==> config.mk <==
export PLATFORM = ihp-sg13g2
export DESIGN_NAME = jtkicker_objscan
export DESIGN_NICKNAME = d
export VERILOG_FILES = /design/src/rtl/jtkicker_obj_pkg.sv /design/src/rtl/jtkicker_objzone.sv /design/src/rtl/jtkicker_objscan.sv
export SDC_FILE = /design/constraint.sdc
export NUM_CORES = 1
export LEC_CHECK = 0
export BUFFER_PORTS_ARGS = -buffer_cell sg13g2_buf_4
export CORE_ASPECT_RATIO = 1.2
export CORE_MARGIN = 20
export CORE_UTILIZATION = 29
export CTS_BUF_LIST = sg13g2_buf_8
export DETAILED_ROUTE_END_ITERATION = 8
export SYNTH_ARGS = -nofsm -noshare
export SYNTH_HDL_FRONTEND = slang
export SYNTH_SLANG_ARGS = --single-unit
==> constraint.sdc <==
create_clock -name clk -period 1.78 [get_ports clk]
set_clock_uncertainty 0.1 [all_clocks]
set_input_delay 0.356 -clock clk [delete_from_list [all_inputs] [get_ports clk]]
set_output_delay 0.356 -clock clk [all_outputs]
set_load 0.005 [all_outputs]
==> src/rtl/jtkicker_obj_pkg.sv <==
// Shared definitions for the Kicker/Track object scanner family.
//   - obj_state_e : scanner FSM state encoding
//   - ATTR_*      : bit positions inside the object attribute byte
//   - objh_bits() : number of ysub bits needed for a given sprite height
package jtkicker_obj_pkg;

    typedef enum logic [2:0] {
        ST_IDLE   = 3'd0,
        ST_SCROLL = 3'd1,
        ST_ATTR   = 3'd2,
        ST_POS    = 3'd3,
        ST_CHECK  = 3'd4,
        ST_ISSUE  = 3'd5,
        ST_NEXT   = 3'd6
    } obj_state_e;

    localparam int ATTR_PAL    = 0;
    localparam int ATTR_PALW   = 4;
    localparam int ATTR_CODEHI = 4;
    localparam int ATTR_HFLIP  = 6;
    localparam int ATTR_VFLIP  = 7;

    // Sprite heights are 8, 16 or 32 lines.
    function automatic int objh_bits(input int objh);
        if (objh <= 32'sd8) begin
            return 3;
        end else if (objh <= 32'sd16) begin
            return 4;
        end else begin
            return 5;
        end
    endfunction

endpackage

==> src/rtl/jtkicker_objzone.sv <==
// Vertical zone test for one object against the current line.
//   vdf    in  8        : line number, already flip-adjusted
//   ypos   in  8        : raw object Y byte from the table
//   inzone out 1        : object covers this line
//   ysub   out log2(OBJH): line within the sprite
// Purely combinational; the caller registers the results.
module jtkicker_objzone
    import jtkicker_obj_pkg::*;
#(
    parameter int          OBJH = 16,
    parameter logic [7:0]  YADJ = 8'd0
) (
    input  logic [7:0]                   vdf,
    input  logic [7:0]                   ypos,
    output logic                         inzone,
    output logic [objh_bits(OBJH)-1:0]   ysub
);
    localparam int YW = objh_bits(OBJH);

    logic [7:0] dr_y_s;
    logic [7:0] ydiff_s;

    // Object top line and distance from it, both wrapping in 8 bits.
    always_comb begin
        dr_y_s  = ~ypos + YADJ;
        ydiff_s = vdf - dr_y_s;
        inzone  = ({1'b0, ydiff_s} < 9'(OBJH));
        ysub    = ydiff_s[YW-1:0];
    end

endmodule

==> src/rtl/jtkicker_objscan.sv <==
// Per-line object table scanner for the Kicker/Track sprite hardware.
// On hinit it optionally fetches a row-scroll word, then walks objects from
// MAXOBJ-1 down to 0 and issues one draw request per object covering the
// current line. Optional per-line sprite limit raises ovf and ends the scan.
// Row scroll fetch is built only when JTKICKER_OBJ_ROWSCR_EN is defined;
// otherwise hpos stays 0 and the scan starts straight at the first object.
// Ports:
//   clk, rst (sync, active-high), cen2 (scan enable), hinit (line start),
//   vdump[8:0], flip          : line timing inputs
//   scan_addr[AW-1:0] out, lo_data/hi_data in : object table RAM port
//   hpos[8:0] out             : row scroll value
//   draw out, busy in         : drawer handshake
//   code, xpos, pal, hflip, vflip, ysub out : drawer parameters
//   ovf out                   : sprite limit reached on this line
module jtkicker_objscan
    import jtkicker_obj_pkg::*;
#(
    parameter int              MAXOBJ   = 24,
    parameter int              AW       = 7,
    parameter int              OBJH     = 16,
    parameter int              CODEW    = 9,
    parameter logic [7:0]      YADJ     = 8'd0,
    parameter int              MAXLINE  = 0,
    parameter logic [AW-1:0]   SCR_BASE = 7'h40
) (
    input  logic                        clk,
    input  logic                        rst,
    input  logic                        cen2,
    input  logic                        hinit,
    input  logic [8:0]                  vdump,
    input  logic                        flip,
    output logic [AW-1:0]               scan_addr,
    input  logic [7:0]                  lo_data,
    input  logic [7:0]                  hi_data,
    output logic [8:0]                  hpos,
    output logic                        draw,
    input  logic                        busy,
    output logic [CODEW-1:0]            code,
    output logic [7:0]                  xpos,
    output logic [3:0]                  pal,
    output logic                        hflip,
    output logic                        vflip,
    output logic [objh_bits(OBJH)-1:0]  ysub,
    output logic                        ovf
);
    localparam int              YW         = objh_bits(OBJH);
    localparam logic [AW-1:0]   FIRST_ADDR = AW'((MAXOBJ - 32'sd1) * 32'sd2);
    localparam logic [AW-1:0]   ADDR_STEP  = AW'(32'd2);

    obj_state_e     st_r, st_s;
    logic           pend_r, pend_s;
    logic [AW-1:0]  addr_r, addr_s;
    logic [7:0]     attr_r, attr_s;
    logic [7:0]     code_lo_r, code_lo_s;
    logic [7:0]     ypos_r, ypos_s;
    logic [7:0]     xpos_r, xpos_s;
    logic [8:0]     hpos_r, hpos_s;
    logic           draw_r, draw_s;
    logic           ovf_r, ovf_s;
    logic           zone_r, zone_s;
    logic           last_r, last_s;
    logic [YW-1:0]  ysub_r, ysub_s;
    logic [6:0]     cnt_r, cnt_s;

    logic [7:0]     vdf_s;
    logic           zone_c;
    logic [YW-1:0]  ysub_c;
    logic           abort_s;
    logic           count_s;
    logic           unused_s;

    assign vdf_s   = vdump[7:0] ^ {8{flip}};
    // A new line request while scanning cancels the current scan.
    assign abort_s = cen2 && pend_r && (st_r != ST_IDLE);
    assign count_s = zone_r && !ovf_r && (MAXLINE > 32'sd0);
    assign unused_s = ^{vdump[8], attr_r[5], SCR_BASE};

    jtkicker_objzone #(
        .OBJH (OBJH),
        .YADJ (YADJ)
    ) u_zone (
        .vdf    (vdf_s),
        .ypos   (ypos_r),
        .inzone (zone_c),
        .ysub   (ysub_c)
    );

    // FSM state register.
    always_ff @(posedge clk) begin
        if (rst) begin
            st_r <= ST_IDLE;
        end else begin
            st_r <= st_s;
        end
    end

    // FSM next-state logic, advancing only on cen2.
    always_comb begin
        st_s = st_r;
        if (!cen2) begin
            st_s = st_r;
        end else if (abort_s) begin
            st_s = ST_IDLE;
        end else begin
            case (st_r)
                ST_IDLE: begin
                    if (pend_r) begin
`ifdef JTKICKER_OBJ_ROWSCR_EN
                        st_s = ST_SCROLL;
`else
                        st_s = ST_ATTR;
`endif
                    end else begin
                        st_s = ST_IDLE;
                    end
                end
                ST_SCROLL: st_s = ST_ATTR;
                ST_ATTR:   st_s = busy ? ST_ATTR : ST_POS;
                ST_POS:    st_s = ST_CHECK;
                ST_CHECK:  st_s = ST_ISSUE;
                ST_ISSUE:  st_s = ST_NEXT;
                ST_NEXT:   st_s = (last_r || ovf_r) ? ST_IDLE : ST_ATTR;
                default:   st_s = ST_IDLE;
            endcase
        end
    end

    // Next values of the datapath and output registers.
    always_comb begin
        pend_s    = pend_r;
        addr_s    = addr_r;
        attr_s    = attr_r;
        code_lo_s = code_lo_r;
        ypos_s    = ypos_r;
        xpos_s    = xpos_r;
        hpos_s    = hpos_r;
        draw_s    = draw_r;
        ovf_s     = ovf_r;
        zone_s    = zone_r;
        last_s    = last_r;
        ysub_s    = ysub_r;
        cnt_s     = cnt_r;

        // hinit wins over consumption so a pulse on the consuming tick is kept.
        if (hinit) begin
            pend_s = 1'b1;
        end else if (cen2 && (st_r == ST_IDLE)) begin
            pend_s = 1'b0;
        end else begin
            pend_s = pend_r;
        end

        if (!cen2) begin
            draw_s = draw_r;
        end else if (abort_s) begin
            draw_s = 1'b0;
        end else begin
            case (st_r)
                ST_IDLE: begin
                    if (pend_r) begin
`ifdef JTKICKER_OBJ_ROWSCR_EN
                        addr_s = SCR_BASE + AW'(vdf_s[7:3]);
`else
                        addr_s = FIRST_ADDR;
                        cnt_s  = 7'd0;
                        ovf_s  = 1'b0;
`endif
                    end else begin
                        addr_s = addr_r;
                    end
                end
                ST_SCROLL: begin
`ifdef JTKICKER_OBJ_ROWSCR_EN
                    hpos_s = {hi_data[7], lo_data};
`endif
                    addr_s = FIRST_ADDR;
                    cnt_s  = 7'd0;
                    ovf_s  = 1'b0;
                end
                ST_ATTR: begin
                    if (!busy) begin
                        attr_s    = lo_data;
                        code_lo_s = hi_data;
                        addr_s    = {addr_r[AW-1:1], 1'b1};
                    end else begin
                        attr_s = attr_r;
                    end
                end
                ST_POS: begin
                    ypos_s = lo_data;
                    xpos_s = hi_data;
                end
                ST_CHECK: begin
                    zone_s = zone_c;
                    ysub_s = ysub_c;
                end
                ST_ISSUE: begin
                    draw_s = zone_r && !ovf_r;
                    addr_s = {addr_r[AW-1:1], 1'b0} - ADDR_STEP;
                    last_s = (addr_r[AW-1:1] == {(AW-1){1'b0}});
                    if (count_s) begin
                        cnt_s = cnt_r + 7'd1;
                        if ((cnt_r + 7'd1) == 7'(MAXLINE)) begin
                            ovf_s = 1'b1;
                        end else begin
                            ovf_s = ovf_r;
                        end
                    end else begin
                        cnt_s = cnt_r;
                    end
                end
                ST_NEXT: draw_s = 1'b0;
                default: draw_s = 1'b0;
            endcase
        end
    end

    // Datapath and output registers.
    always_ff @(posedge clk) begin
        if (rst) begin
            pend_r    <= 1'b0;
            addr_r    <= {AW{1'b0}};
            attr_r    <= 8'd0;
            code_lo_r <= 8'd0;
            ypos_r    <= 8'd0;
            xpos_r    <= 8'd0;
            hpos_r    <= 9'd0;
            draw_r    <= 1'b0;
            ovf_r     <= 1'b0;
            zone_r    <= 1'b0;
            last_r    <= 1'b0;
            ysub_r    <= {YW{1'b0}};
            cnt_r     <= 7'd0;
        end else begin
            pend_r    <= pend_s;
            addr_r    <= addr_s;
            attr_r    <= attr_s;
            code_lo_r <= code_lo_s;
            ypos_r    <= ypos_s;
            xpos_r    <= xpos_s;
            hpos_r    <= hpos_s;
            draw_r    <= draw_s;
            ovf_r     <= ovf_s;
            zone_r    <= zone_s;
            last_r    <= last_s;
            ysub_r    <= ysub_s;
            cnt_r     <= cnt_s;
        end
    end

    generate
        if (CODEW > 8) begin : g_codehi
            assign code = {attr_r[ATTR_CODEHI +: CODEW-8], code_lo_r};
        end else begin : g_code8
            assign code = code_lo_r;
        end
    endgenerate

    assign scan_addr = addr_r;
    assign hpos      = hpos_r;
    assign draw      = draw_r;
    assign xpos      = xpos_r;
    assign pal       = attr_r[ATTR_PAL +: ATTR_PALW];
    assign hflip     = attr_r[ATTR_HFLIP];
    assign vflip     = attr_r[ATTR_VFLIP];
    assign ysub      = ysub_r;
    assign ovf       = ovf_r;

endmodule

==> Yosys cells after proc, flatten, opt, wreduce, memory -nomap -nowiden <==
Cells that the tools add are included.
Widths: inputs -> output; s select.
{ "word_totals": {"wordCells": 66, "rom_bits": 0, "ram_bits": 0, "memories": 0, "latch_bits": 0, "regBits": 51} }
{ "classes": {"shifts": 0, "mul": 0, "bitwise": 5, "reduce_logical": 22, "div": 0, "eq_ne": 9, "mux": 14, "order_cmp": 1, "n_addsub": 2} }
{ "op_table": {"columns": ["cell", "n"], "rows": [
  ["$pmux 7 s4", 1],
  ["$pmux 3 s7", 1],
  ["$reduce_and 5->1", 2],
  ["$eq 3x3->1 const B", 3],
  ["$reduce_and 3->1", 3],
  ["$lt 8x5->1 const B", 1],
  ["$not 8->8", 1],
  ["$reduce_and 4->1", 2],
  ["$sub 8x8->8", 1],
  ["$xor 8x8->8", 1],
  ["$mux 7", 1],
  ["$sub 7x2->7 const B", 1],
  ["$eq 3x2->1 const B", 2],
  ["$logic_not 6->1", 1],
  ["$mux 1", 6],
  ["$reduce_bool 3->1", 2],
  ["$reduce_or 5->1", 1],
  ["$logic_and 1x1->1", 4],
  ["$mux 2", 2],
  ["$ne 2x2->1 const B", 2],
  ["$pmux 1 s2", 2],
  ["$reduce_bool 2->1", 2],
  ["$reduce_bool 4->1", 1],
  ["$eq 3x1->1 const B", 1],
  ["7 further kinds", 9]
]} }

==> Depth between registers and ports, before layout <==
Gate-level depths: netlist of the first run.
{ "depth": {"depth_word": 4, "mapped_depth": 10, "ltp_nobuf": 9} }

==> Cells and area by module <==
From an unflattened synthesis of the first run, not the netlist that was laid out.
{ "hier_totals": {"hier_cells": 312, "area_unflattened_um2": 4886.1} }
{ "modules_own_cells": {"columns": ["mod", "instances", "seq_area_each_um2", "cells_each", "area_per_inst_um2"], "rows": [
  ["jtkicker_objscan", 1, 2400.5, 272, 4457.9],
  ["jtkicker_objzone", 1, 0.0, 40, 428.2]
]} }

==> Worst setup path before layout of the first run <==
OpenSTA, ideal clock, no wires.
{ "synth_path": {"path_type": "input to register", "startpoint": "input flip", "endpoint": "register zone_r", "arrival_ps": 1426, "setup_slack_ps": 122, "setup_time_ps": 132, "stages": 10, "n_path_buf": 1, "path_cell_list": "buf_8 > nand3b_1 > o21ai_1 > and4_1 > a221oi_1 > nor3_1 > nor3_2 > a221oi_1 > nor2b_1 > a221oi_1"} }
{ "synth_between": {"elab_chain_cells": 3} }
{ "synth_lines": {"columns": ["element", "line", "text"], "rows": [
  ["start, declared", "jtkicker_objscan.sv:31", "input logic flip,"],
  ["$xor 8x8->8", "jtkicker_objscan.sv:72", "assign vdf_s = vdump[7:0] ^ {8{flip}};"],
  ["$sub 8x8->8", "jtkicker_objzone.sv:26", "ydiff_s = vdf - dr_y_s;"],
  ["$lt 8x5->1", "jtkicker_objzone.sv:27", "inzone = ({1'b0, ydiff_s} < 9'(OBJH));"],
  ["end signal, assigned", "jtkicker_objscan.sv:244", "zone_r <= zone_s;"],
  ["end, declared", "jtkicker_objscan.sv:60", "logic zone_r, zone_s;"]
]} }
No other way between the ends.
A chain may end at the register's enable or synchronous reset.

==> Worst setup path in the final report of the first run <==
{ "layout_path": {"startpoint": "input vdump[0]", "endpoint": "register zone_r"} }
{ "layout_between": {"elab_chain_cells": 3} }
{ "layout_lines": {"columns": ["element", "line", "text"], "rows": [
  ["start, declared", "jtkicker_objscan.sv:30", "input logic [8:0] vdump,"],
  ["$xor 8x8->8", "jtkicker_objscan.sv:72", null],
  ["$sub 8x8->8", "jtkicker_objzone.sv:26", null],
  ["$lt 8x5->1", "jtkicker_objzone.sv:27", null]
]} }
No other way between the ends.

==> flow_summary.ini, run 1 <==
[run_status]
run_status = completed

[yosys]
yosysWarnings = 1
synth_area_leaders = dfrbpq_1 44%, nand2_1 11%, a21oi_1 9.1%, nor2_1 3.5%, buf_1 3.2%
avgSynthCellArea_um2 = 14.6
synth_top_area_share = 0.444
ys_seq_area_frac = 0.444
synth_ff_type = dfrbpq_1
ys_types = 34
synth_common_cells = 85 x nand2_1, 54 x a21oi_1, 49 x dfrbpq_1
synthCells = 371
yosys.cell_count.top_type = nand2_1
ys_ff_latch = 49
synth.cell_area_mm2 = 0.00540
post-synth-top-area-cell = dfrbpq_1

[die]
tapCellCount = 0
initial_core_util = 0.303
die_w_um = 165
dieHeight_um = 190
coreArea_mm2 = 0.0179
die_area_mm2 = 0.0312
rows = 38
top_level_ports = 76

[cells_and_area]
final_util = 0.388
final_cell_area_mm2 = 0.00692
antenna_cells = 0
nFillCells = 1163
drive_gt1_frac = 0.164
regArea_mm2 = 0.00240
multi_input_area_mm2 = 0.00255
areaGrowthSynthToFinish_pct = 28.1
nets = 538
fin_cells = 512

[power]
p_per_area_mw_per_mm2 = 347
power_mw = 2.40
p_leak_nw = 711
irDropWorstVdd_mv = 3.24

[worst_setup_path]
critPathMaxFanout = 5
endpoint_kind = flop
crit_type = primary input to flop
required_ns = 1.71
crit_arrival_ns = 1.61
critPathSlowestCell = a221oi_1
start_kind = primary input
cpMostUsedCell = a221oi_1
cpLargestDelayFamily = compound AO/OA/AOI/OAI gates
crit_path_cell_trace = buf_4, nor2b_2, o21ai_1, a21o_1, a221oi_1, a21oi_1, nor3_2, mux2_1, nand2_1, a221oi_1
critPathBufInv = 1
slowest_delay_ns = 0.23

[global_route]
grt_pass1_wl_um = 18300
grt_pass1_vias = 2863
antenna_found_initial = 0
grt_max_degree = 9
overflow = 0
track_usage = 0.0509

[flow_run]
maxCapViolations = 0

[routing]
drc_errors = 0
vias = 2771
post_drt_wl_per_cell_um = 22.5
drtIter0Drc = 121
drt-total-wl_um = 11500
viasPerCell = 5.41
postRouteAntennaNets = 0
drt_pass1_iterations = 4

[timing]
setup_violations = 0
fin_crit_ns = 1.69
hold_viol_final = 0
min_period_over_period = 0.947
slew-limit-headroom = 0.873
slew_violations = 0
fmax_ghz = 0.593
tightest_slew_ns = 0.317
rsz0062_at_grt = no
fanout_violations = 0

[cts]
cts_hold_buf = 0
cts_tree = built
max-clock-path-buffers = 2
clk_latency_ns = 0.17
htree_num_levels = 3
cts_root_buffer = buf_8
clk_pin_slew_ns = 0.03
cts-buffers-inserted = 9
numClockSinks = 49

[placed_design]
place_inst = 495
hpwlAfterDp_um = 9420
gp_congestion = 0.516
place_area_mm2 = 0.00666
port-buffer-count = 64

[worst_hold_path]
hold_path_class = flop to flop
-- area by class of cell --
| type | instances | area share |
|---|---|---|
| timing repair buffer | 99 | 0.174 |
| multi-input combinational | 273 | 0.368 |
| clock inverter | 7 | 0.00550 |
| inverter | 16 | 0.0128 |
| sequential | 49 | 0.347 |
| tie | 59 | 0.0618 |
| clock buffer | 9 | 0.0307 |
-- through the flow --
stage | setup slack [ns] | hold WS [ns] | TNS [ns]
6_report | 0.0941 | 0.201 | 0
3_3_place_gp | -0.0120 | 0.189 | -0.0120
4_1_cts | 0.102 | 0.203 | 0
5_1_grt | 0.00553 | 0.219 | 0
3_5_place_dp | -0.0583 | 0.194 | -0.0583
2_1_floorplan | 0.122 | 0.178 | 0
-- per-layer routing --
layer | vias up | wire, µm | GRT usage
Metal1 | 1493 | - | -
Metal3 | 37 | 5090 | 0.0805
Metal4 | 0 | 93 | 0
Metal2 | 1241 | 6310 | 0.128
Metal5 | - | 0 | 0
-- state kept, by name, summed over array words and instances, names as in the netlist --
name / flops
xpos: 8
st_r: 3
zone_r: 1
ysub: 4
scan_addr: 7
code_lo_r: 8
attr_r: 7
last_r: 1
ypos_r: 8
draw: 1
pend_r: 1
-- cell usage in the layout, fill, tap and decap left out, types with 6 or more instances in the layout --
| master | synthesis | routed |
|---|---|---|
| nor2b_1 | 9 | 9 |
| inv_1 | 15 | 22 |
| xnor2_1 | 12 | 12 |
| a221oi_1 | 7 | 7 |
| nand2_1 | 85 | 85 |
| dfrbpq_1 | 49 | 47 |
| buf_4 | 1 | 64 |
| tielo | 1 | 10 |
| xor2_1 | 6 | 6 |
| tiehi | 1 | 49 |
| buf_8 | 5 | 10 |
| a21oi_1 | 54 | 54 |
| buf_1 | 24 | 31 |
| nor2_1 | 26 | 26 |
| nand3b_1 | 6 | 6 |
| o21ai_1 | 19 | 19 |
| nor3_1 | 9 | 9 |
-- worst reg2reg max path, stage by stage, from the launching register on --
cell      delay [ns]
dfrbpq_2        0.22
nor2_1          0.07
o21ai_1         0.08
a21o_1          0.15
a221oi_1        0.24
a21oi_1         0.10
nor3_2          0.17
mux2_1          0.14
nand2_1         0.07
a221oi_1        0.16
-- power by group --
| group | switching, mW | total [mW] | internal, mW |
|---|---|---|---|
| combinational | 0.112 | 0.211 | 0.0987 |
| sequential | 0.00853 | 1.52 | 1.51 |
| clock | 0.290 | 0.675 | 0.384 |
-- kinds of logic after synthesis --
| group | count (synthesis) | share of synthesized area |
|---|---|---|
| AO/OA/AOI/OAI | 89 | 0.161 |
| XOR/XNOR | 18 | 0.0484 |
| buffers and inverters | 47 | 0.0816 |
| flip-flops | 49 | 0.444 |
| multiplexers | 3 | 0.0101 |
| other | 2 | 0.00269 |
| AND/OR/NAND/NOR | 163 | 0.252 |
-- final timing paths --
path / startpoint / end / slack [ns] / depth (start not counted)
max reg2reg: ypos_r[0] / zone_r / 0.14 / 9
min reg2reg: last_r / last_r / 0.20 / 2
max: vdump[0] / zone_r / 0.09 / 10
min: last_r / last_r / 0.20 / 2
-- repair_timing --
action,4_1_cts,5_1_grt
endpoints found under the setup margin,0,1
resized for setup,0,2
setup buffers,0,1
Power figures use the tool's default switching activity.
==> inputs of run 2 (changes only) <==
Settings changed: ABC_AREA from default to 1.
==> run 2 against run 1 <==
Effect of this change:
- power down 0.12%
- non-clock buffer count down 13
- combinational power down 7%
==> flow_summary.ini, run 2 <==
[yosys]
ys_ff_latch = 49
avgSynthCellArea_um2 = 15.3
synth_top_area_share = 0.521
post-synth-top-area-cell = dfrbpq_1
synthXorXnorAreaFrac = 0.0599
yosys.cell_count.top_type = a21oi_1
synth-simple-area-share = 0.108
synth_ff_type = dfrbpq_1
synth.cell_area_mm2 = 0.00460
synthCells = 301
muxShareOfSynthArea = 0
synth_area_leaders = dfrbpq_1 52%, a21oi_1 10%, o21ai_1 8.3%, inv_1 5.8%, xnor2_1 4.7%
yosysWarnings = 1
synth_common_cells = 51 x a21oi_1, 49 x dfrbpq_1, 49 x inv_1
synth_comb_area_leader = compound AO/OA/AOI/OAI gates
ys_seq_area_frac = 0.521
synth_compound_area_frac = 0.203
ys_types = 25

[timing]
totalNegativeSetupSlack_ns = 0
setup_violations = 0
rsz0062_at_grt = no
fmax_ghz = 0.629
hold_viol_final = 0
fanout_violations = 0
setup_ws_ns = 0.190
tightest_slew_ns = 0.211
fin_crit_ns = 1.59
slew-limit-headroom = 0.916
min_period_over_period = 0.893
slew_violations = 0

[routing]
drt_pass1_iterations = 4
drt-total-wl_um = 9420
drc_errors = 0
vias = 2118
post_drt_wl_per_cell_um = 21.5
postRouteAntennaNets = 0
drtIter0Drc = 57
viasPerCell = 4.84

[worst_hold_path]
hold_path_class = flop to flop
hold_depth = 2
min_to = attr_r[7]
min_from = attr_r[7]

[cts]
numClockSinks = 49
postCtsSetupBuffers = 0
clk_latency_ns = 0.17
htree_num_levels = 3
max-clock-path-buffers = 2
cts_tree = built
cts-resized-gates = 0
clk_pin_slew_ns = 0.03
cts_root_buffer = buf_8
cts-buffers-inserted = 9
cts_hold_buf = 0

[power]
irDropWorstVdd_mv = 7.12
internal_power_mw = 1.99
power.switching_mw = 0.406
p_leak_nw = 593
p_comb_frac = 0.082
clkPwrFrac = 0.282
p_seq_frac = 0.636
p_per_area_mw_per_mm2 = 389
power_switching_share = 0.169

[worst_setup_path]
critPathMaxFanout = 6
required_ns = 1.74
crit_type = primary input to flop
start_kind = primary input
endpoint_kind = flop
r2r-end = ysub[3]
r2r.worst_path.cells = 12
r2r_slack_ns = 0.26
crit_arrival_ns = 1.55
rr_startpoint = st_r[1]

[placed_design]
gp_congestion = 0.513
pre_cts_slack_ns = 0.0324
port-buffer-count = 64
place_area_mm2 = 0.00592
hpwlAfterDp_um = 7830

[die]
initial_core_util = 0.303
coreArea_mm2 = 0.0152
die_area_mm2 = 0.0276
die_w_um = 155
dieHeight_um = 178
top_level_ports = 76
rows = 35
tapCellCount = 0

[global_route]
grt_pass1_vias = 2298
track_usage = 0.0490
grt_max_degree = 9
antenna_found_initial = 0
overflow = 0
grt_pass1_wl_um = 14700

[cells_and_area]
antenna_cells = 0
drive_gt1_frac = 0.215
final_cell_mix = 65 x buf_4, 56 x inv_1, 51 x a21oi_1
final_common_cell = buf_4
nets = 464
final_cell_area_mm2 = 0.00617
areaGrowthSynthToFinish_pct = 34.0

[run_status]
run_status = completed

[flow_run]
maxCapViolations = 0
==> run 2: cell count changes after synthesis, sizes merged, moves of 9 or more <==
cell,delta
nand2,-55
inv,+35
o21ai,+23
nor2,-11
buf,-9
nor2b,-9
==> run 2: stage by stage <==
stage	power [mW]	util	std cells	hold slack (ns)
final	2.40	0.406	438	0.187
after global placement	1.73	0.390	422	0.179
after detailed placement	1.74	0.390	422	0.181
after global routing	2.50	0.406	438	0.206
after CTS	2.43	0.406	438	0.191
after floorplan	1.66	-	358	0.173
==> run 2: final cells by class <==
cell class	instances	area (µm²)
multi-input combinational	177	1710
clock buffer	9	212
fill	963	9010
inverter	51	281
tie	59	428
clock inverter	7	38.1
sequential	49	2400
timing repair buffer	86	1100
==> run 2: cell families (layout without fill, tap and decap cells) <==
family	count (synthesis)	in the layout
buffers and inverters	73	153
XOR/XNOR	19	19
AO/OA/AOI/OAI	100	100
flip-flops	49	49
other	2	59
AND/OR/NAND/NOR	58	58
==> run 2: power by group through the flow <==
stage | sequential, mW | combinational [mW] | clock, mW
final | 1.53 | 0.196 | 0.677
after global routing | 1.53 | 0.222 | 0.745
after CTS | 1.53 | 0.196 | 0.703
after detailed placement | 1.54 | 0.195 | 0
after global placement | 1.54 | 0.191 | 0
after floorplan | 1.54 | 0.116 | 0
==> run 2: worst max-delay path by stage <==
stage	cells past startpoint	endpoint	slack [ns]	startpoint
global route	12	ysub[3]	0.05	st_r[1]
CTS	16	zone_r	0.20	flip
finish	16	zone_r	0.19	flip
global placement	13	zone_r	0.07	flip
detailed placement	16	zone_r	0.03	flip
floorplan	13	zone_r	0.20	flip
==> run 2: worst max-delay path, stage by stage <==
cell,delay (ns)
buf_4,0.08
xnor2_1,0.12
xnor2_1,0.14
o21ai_1,0.19
nand2_1,0.10
nand2_2,0.06
nand2_2,0.05
nand2_2,0.05
nand2_2,0.06
nand2_2,0.04
nand2_2,0.06
nand2_1,0.05
nand2_2,0.06
nand2_2,0.04
nand2_2,0.05
a21oi_2,0.05
==> run 2: metal layers <==
| metal | vias up | share of wire | routed length [µm] | track usage |
|---|---|---|---|---|
| Metal1 | 1211 | - | - | - |
| Metal2 | 899 | 0.57 | 5340 | 0.126 |
| Metal3 | 8 | 0.43 | 4050 | 0.0762 |
| Metal4 | 0 | 0.0036 | 34 | 0 |
| Metal5 | - | 0 | 0 | 0 |
==> inputs of run 3 (changes only) <==
Settings changed: CORE_ASPECT_RATIO 1.2 to 0.5.
==> run 3 against run 2 <==
Effect of this change:
- combinational power is essentially flat
- final area shrank 0.41%
- sequential share of layout area grew 0.16 points
- maximum frequency grew 0.56%
- first-iteration DRC count grew 8.8%
- clock power shrank 2%
- core utilization grew 0.95 points
- final cell count shrank 0.68%
- global-route usage shrank 0.49 points
- count of clock-buffer cells in the layout is the same
- critical path type is now flop to flop
- critical endpoint is now xpos[5]
==> flow_summary.ini, run 3 (synthesis gave the netlist of run 2 again) <==
[timing]
fanout_violations = 0
tightest_slew_ns = 0.243
setup_violations = 0
setup_ws_ns = 0.199
slew_violations = 0
rsz0062_at_grt = no
min_period_over_period = 0.888
totalNegativeSetupSlack_ns = 0
slew-limit-headroom = 0.903
fmax_ghz = 0.633
fin_crit_ns = 1.58
hold_viol_final = 0

[worst_setup_path]
start_kind = flop
endpoint_kind = flop
r2r-end = xpos[5]
rr_startpoint = st_r[1]
r2r.worst_path.cells = 10
crit_arrival_ns = 1.53
required_ns = 1.73
r2r_slack_ns = 0.20
crit_type = flop to flop
critPathMaxFanout = 8

[worst_hold_path]
min_to = xpos[7]
min_from = xpos[7]
hold_depth = 2
hold_path_class = flop to flop

[global_route]
overflow = 0
grt_max_degree = 9
grt_pass1_wl_um = 14000
track_usage = 0.0441
antenna_found_initial = 0
grt_pass1_vias = 2247

[routing]
drt_pass1_iterations = 4
post_drt_wl_per_cell_um = 20.9
drt-total-wl_um = 9080
vias = 2065
drtIter0Drc = 62
postRouteAntennaNets = 0
viasPerCell = 4.75
drc_errors = 0

[die]
rows = 22
top_level_ports = 76
tapCellCount = 0
dieHeight_um = 129
initial_core_util = 0.312
die_area_mm2 = 0.0282
coreArea_mm2 = 0.0148
die_w_um = 218

[cts]
max-clock-path-buffers = 2
numClockSinks = 49
postCtsSetupBuffers = 0
cts-buffers-inserted = 9
htree_num_levels = 3
cts_root_buffer = buf_8
cts_hold_buf = 0
cts_tree = built
cts-resized-gates = 0
clk_pin_slew_ns = 0.03
clk_latency_ns = 0.17

[cells_and_area]
final_common_cell = buf_4
nets = 461
nFillCells = 939
drive_gt1_frac = 0.211
final_cell_mix = 65 x buf_4, 56 x inv_1, 51 x a21oi_1
antenna_cells = 0
areaGrowthSynthToFinish_pct = 33.5

[run_status]
run_status = completed

[placed_design]
gp_congestion = 0.477
port-buffer-count = 64
pre_cts_slack_ns = 0.0482
hpwlAfterDp_um = 7650

[power]
power_mw = 2.39
p_leak_nw = 571
irDropWorstVdd_mv = 3.33
p_per_area_mw_per_mm2 = 389

[flow_run]
maxCapViolations = 0
-- run 3: worst max-delay path, stage by stage (launching register included) --
cell and delay (ns):
dfrbpq_1 0.23, nor2_2 0.09, inv_1 0.04, o21ai_1 0.14, nand2_1 0.13, inv_2 0.07
nand4_1 0.13, buf_1 0.17, buf_1 0.18, o21ai_1 0.13, a21oi_1 0.05
-- run 3: how the worst max path moves through the flow --
| stage | from | slack [ns] | depth (start not counted) | to |
|---|---|---|---|---|
| CTS | st_r[1] | 0.21 | 10 | xpos[5] |
| global placement | flip | 0.07 | 14 | zone_r |
| finish | st_r[1] | 0.20 | 10 | xpos[5] |
| global route | st_r[0] | 0.05 | 9 | code_lo_r[5] |
| floorplan | flip | 0.20 | 13 | zone_r |
| detailed placement | flip | 0.05 | 14 | zone_r |
-- run 3: cell type report --
cell class,instances,area [µm²],area share
clock buffers,9,212,0.0346
clock inverters,7,38.1,0.00620
inverters,51,281,0.0458
repair buffers,83,1070,0.175
flip-flops and latches,49,2400,0.391
multi-input cells,177,1710,0.278
tie cells,59,428,0.0697
-- run 3: power breakdown --
part / switching (mW) / total, mW / internal (mW)
combinational: 0.105 / 0.196 / 0.0914
sequential: 0.00983 / 1.53 / 1.52
clock: 0.279 / 0.664 / 0.384
total: 0.394 / 2.39 / 1.99
-- run 3: metrics by stage --
stage | util | cells | hold slack, ns | instance area (µm²)
finish | 0.416 | 435 | 0.188 | 6140
global route | 0.416 | 435 | 0.200 | 6140
CTS | 0.416 | 435 | 0.193 | 6140
detailed placement | 0.399 | 419 | 0.184 | 5890
global placement | 0.399 | 419 | 0.178 | 5890
floorplan | - | 358 | 0.173 | 5020
-- run 3: layer usage --
metal   GRT usage  routed length (µm)  vias to the layer above
Metal4          0                  21                        0
Metal5          0                   0                        -
Metal2      0.114                5350                      856
Metal3     0.0687                3700                        6
Metal1          -                   -                     1203
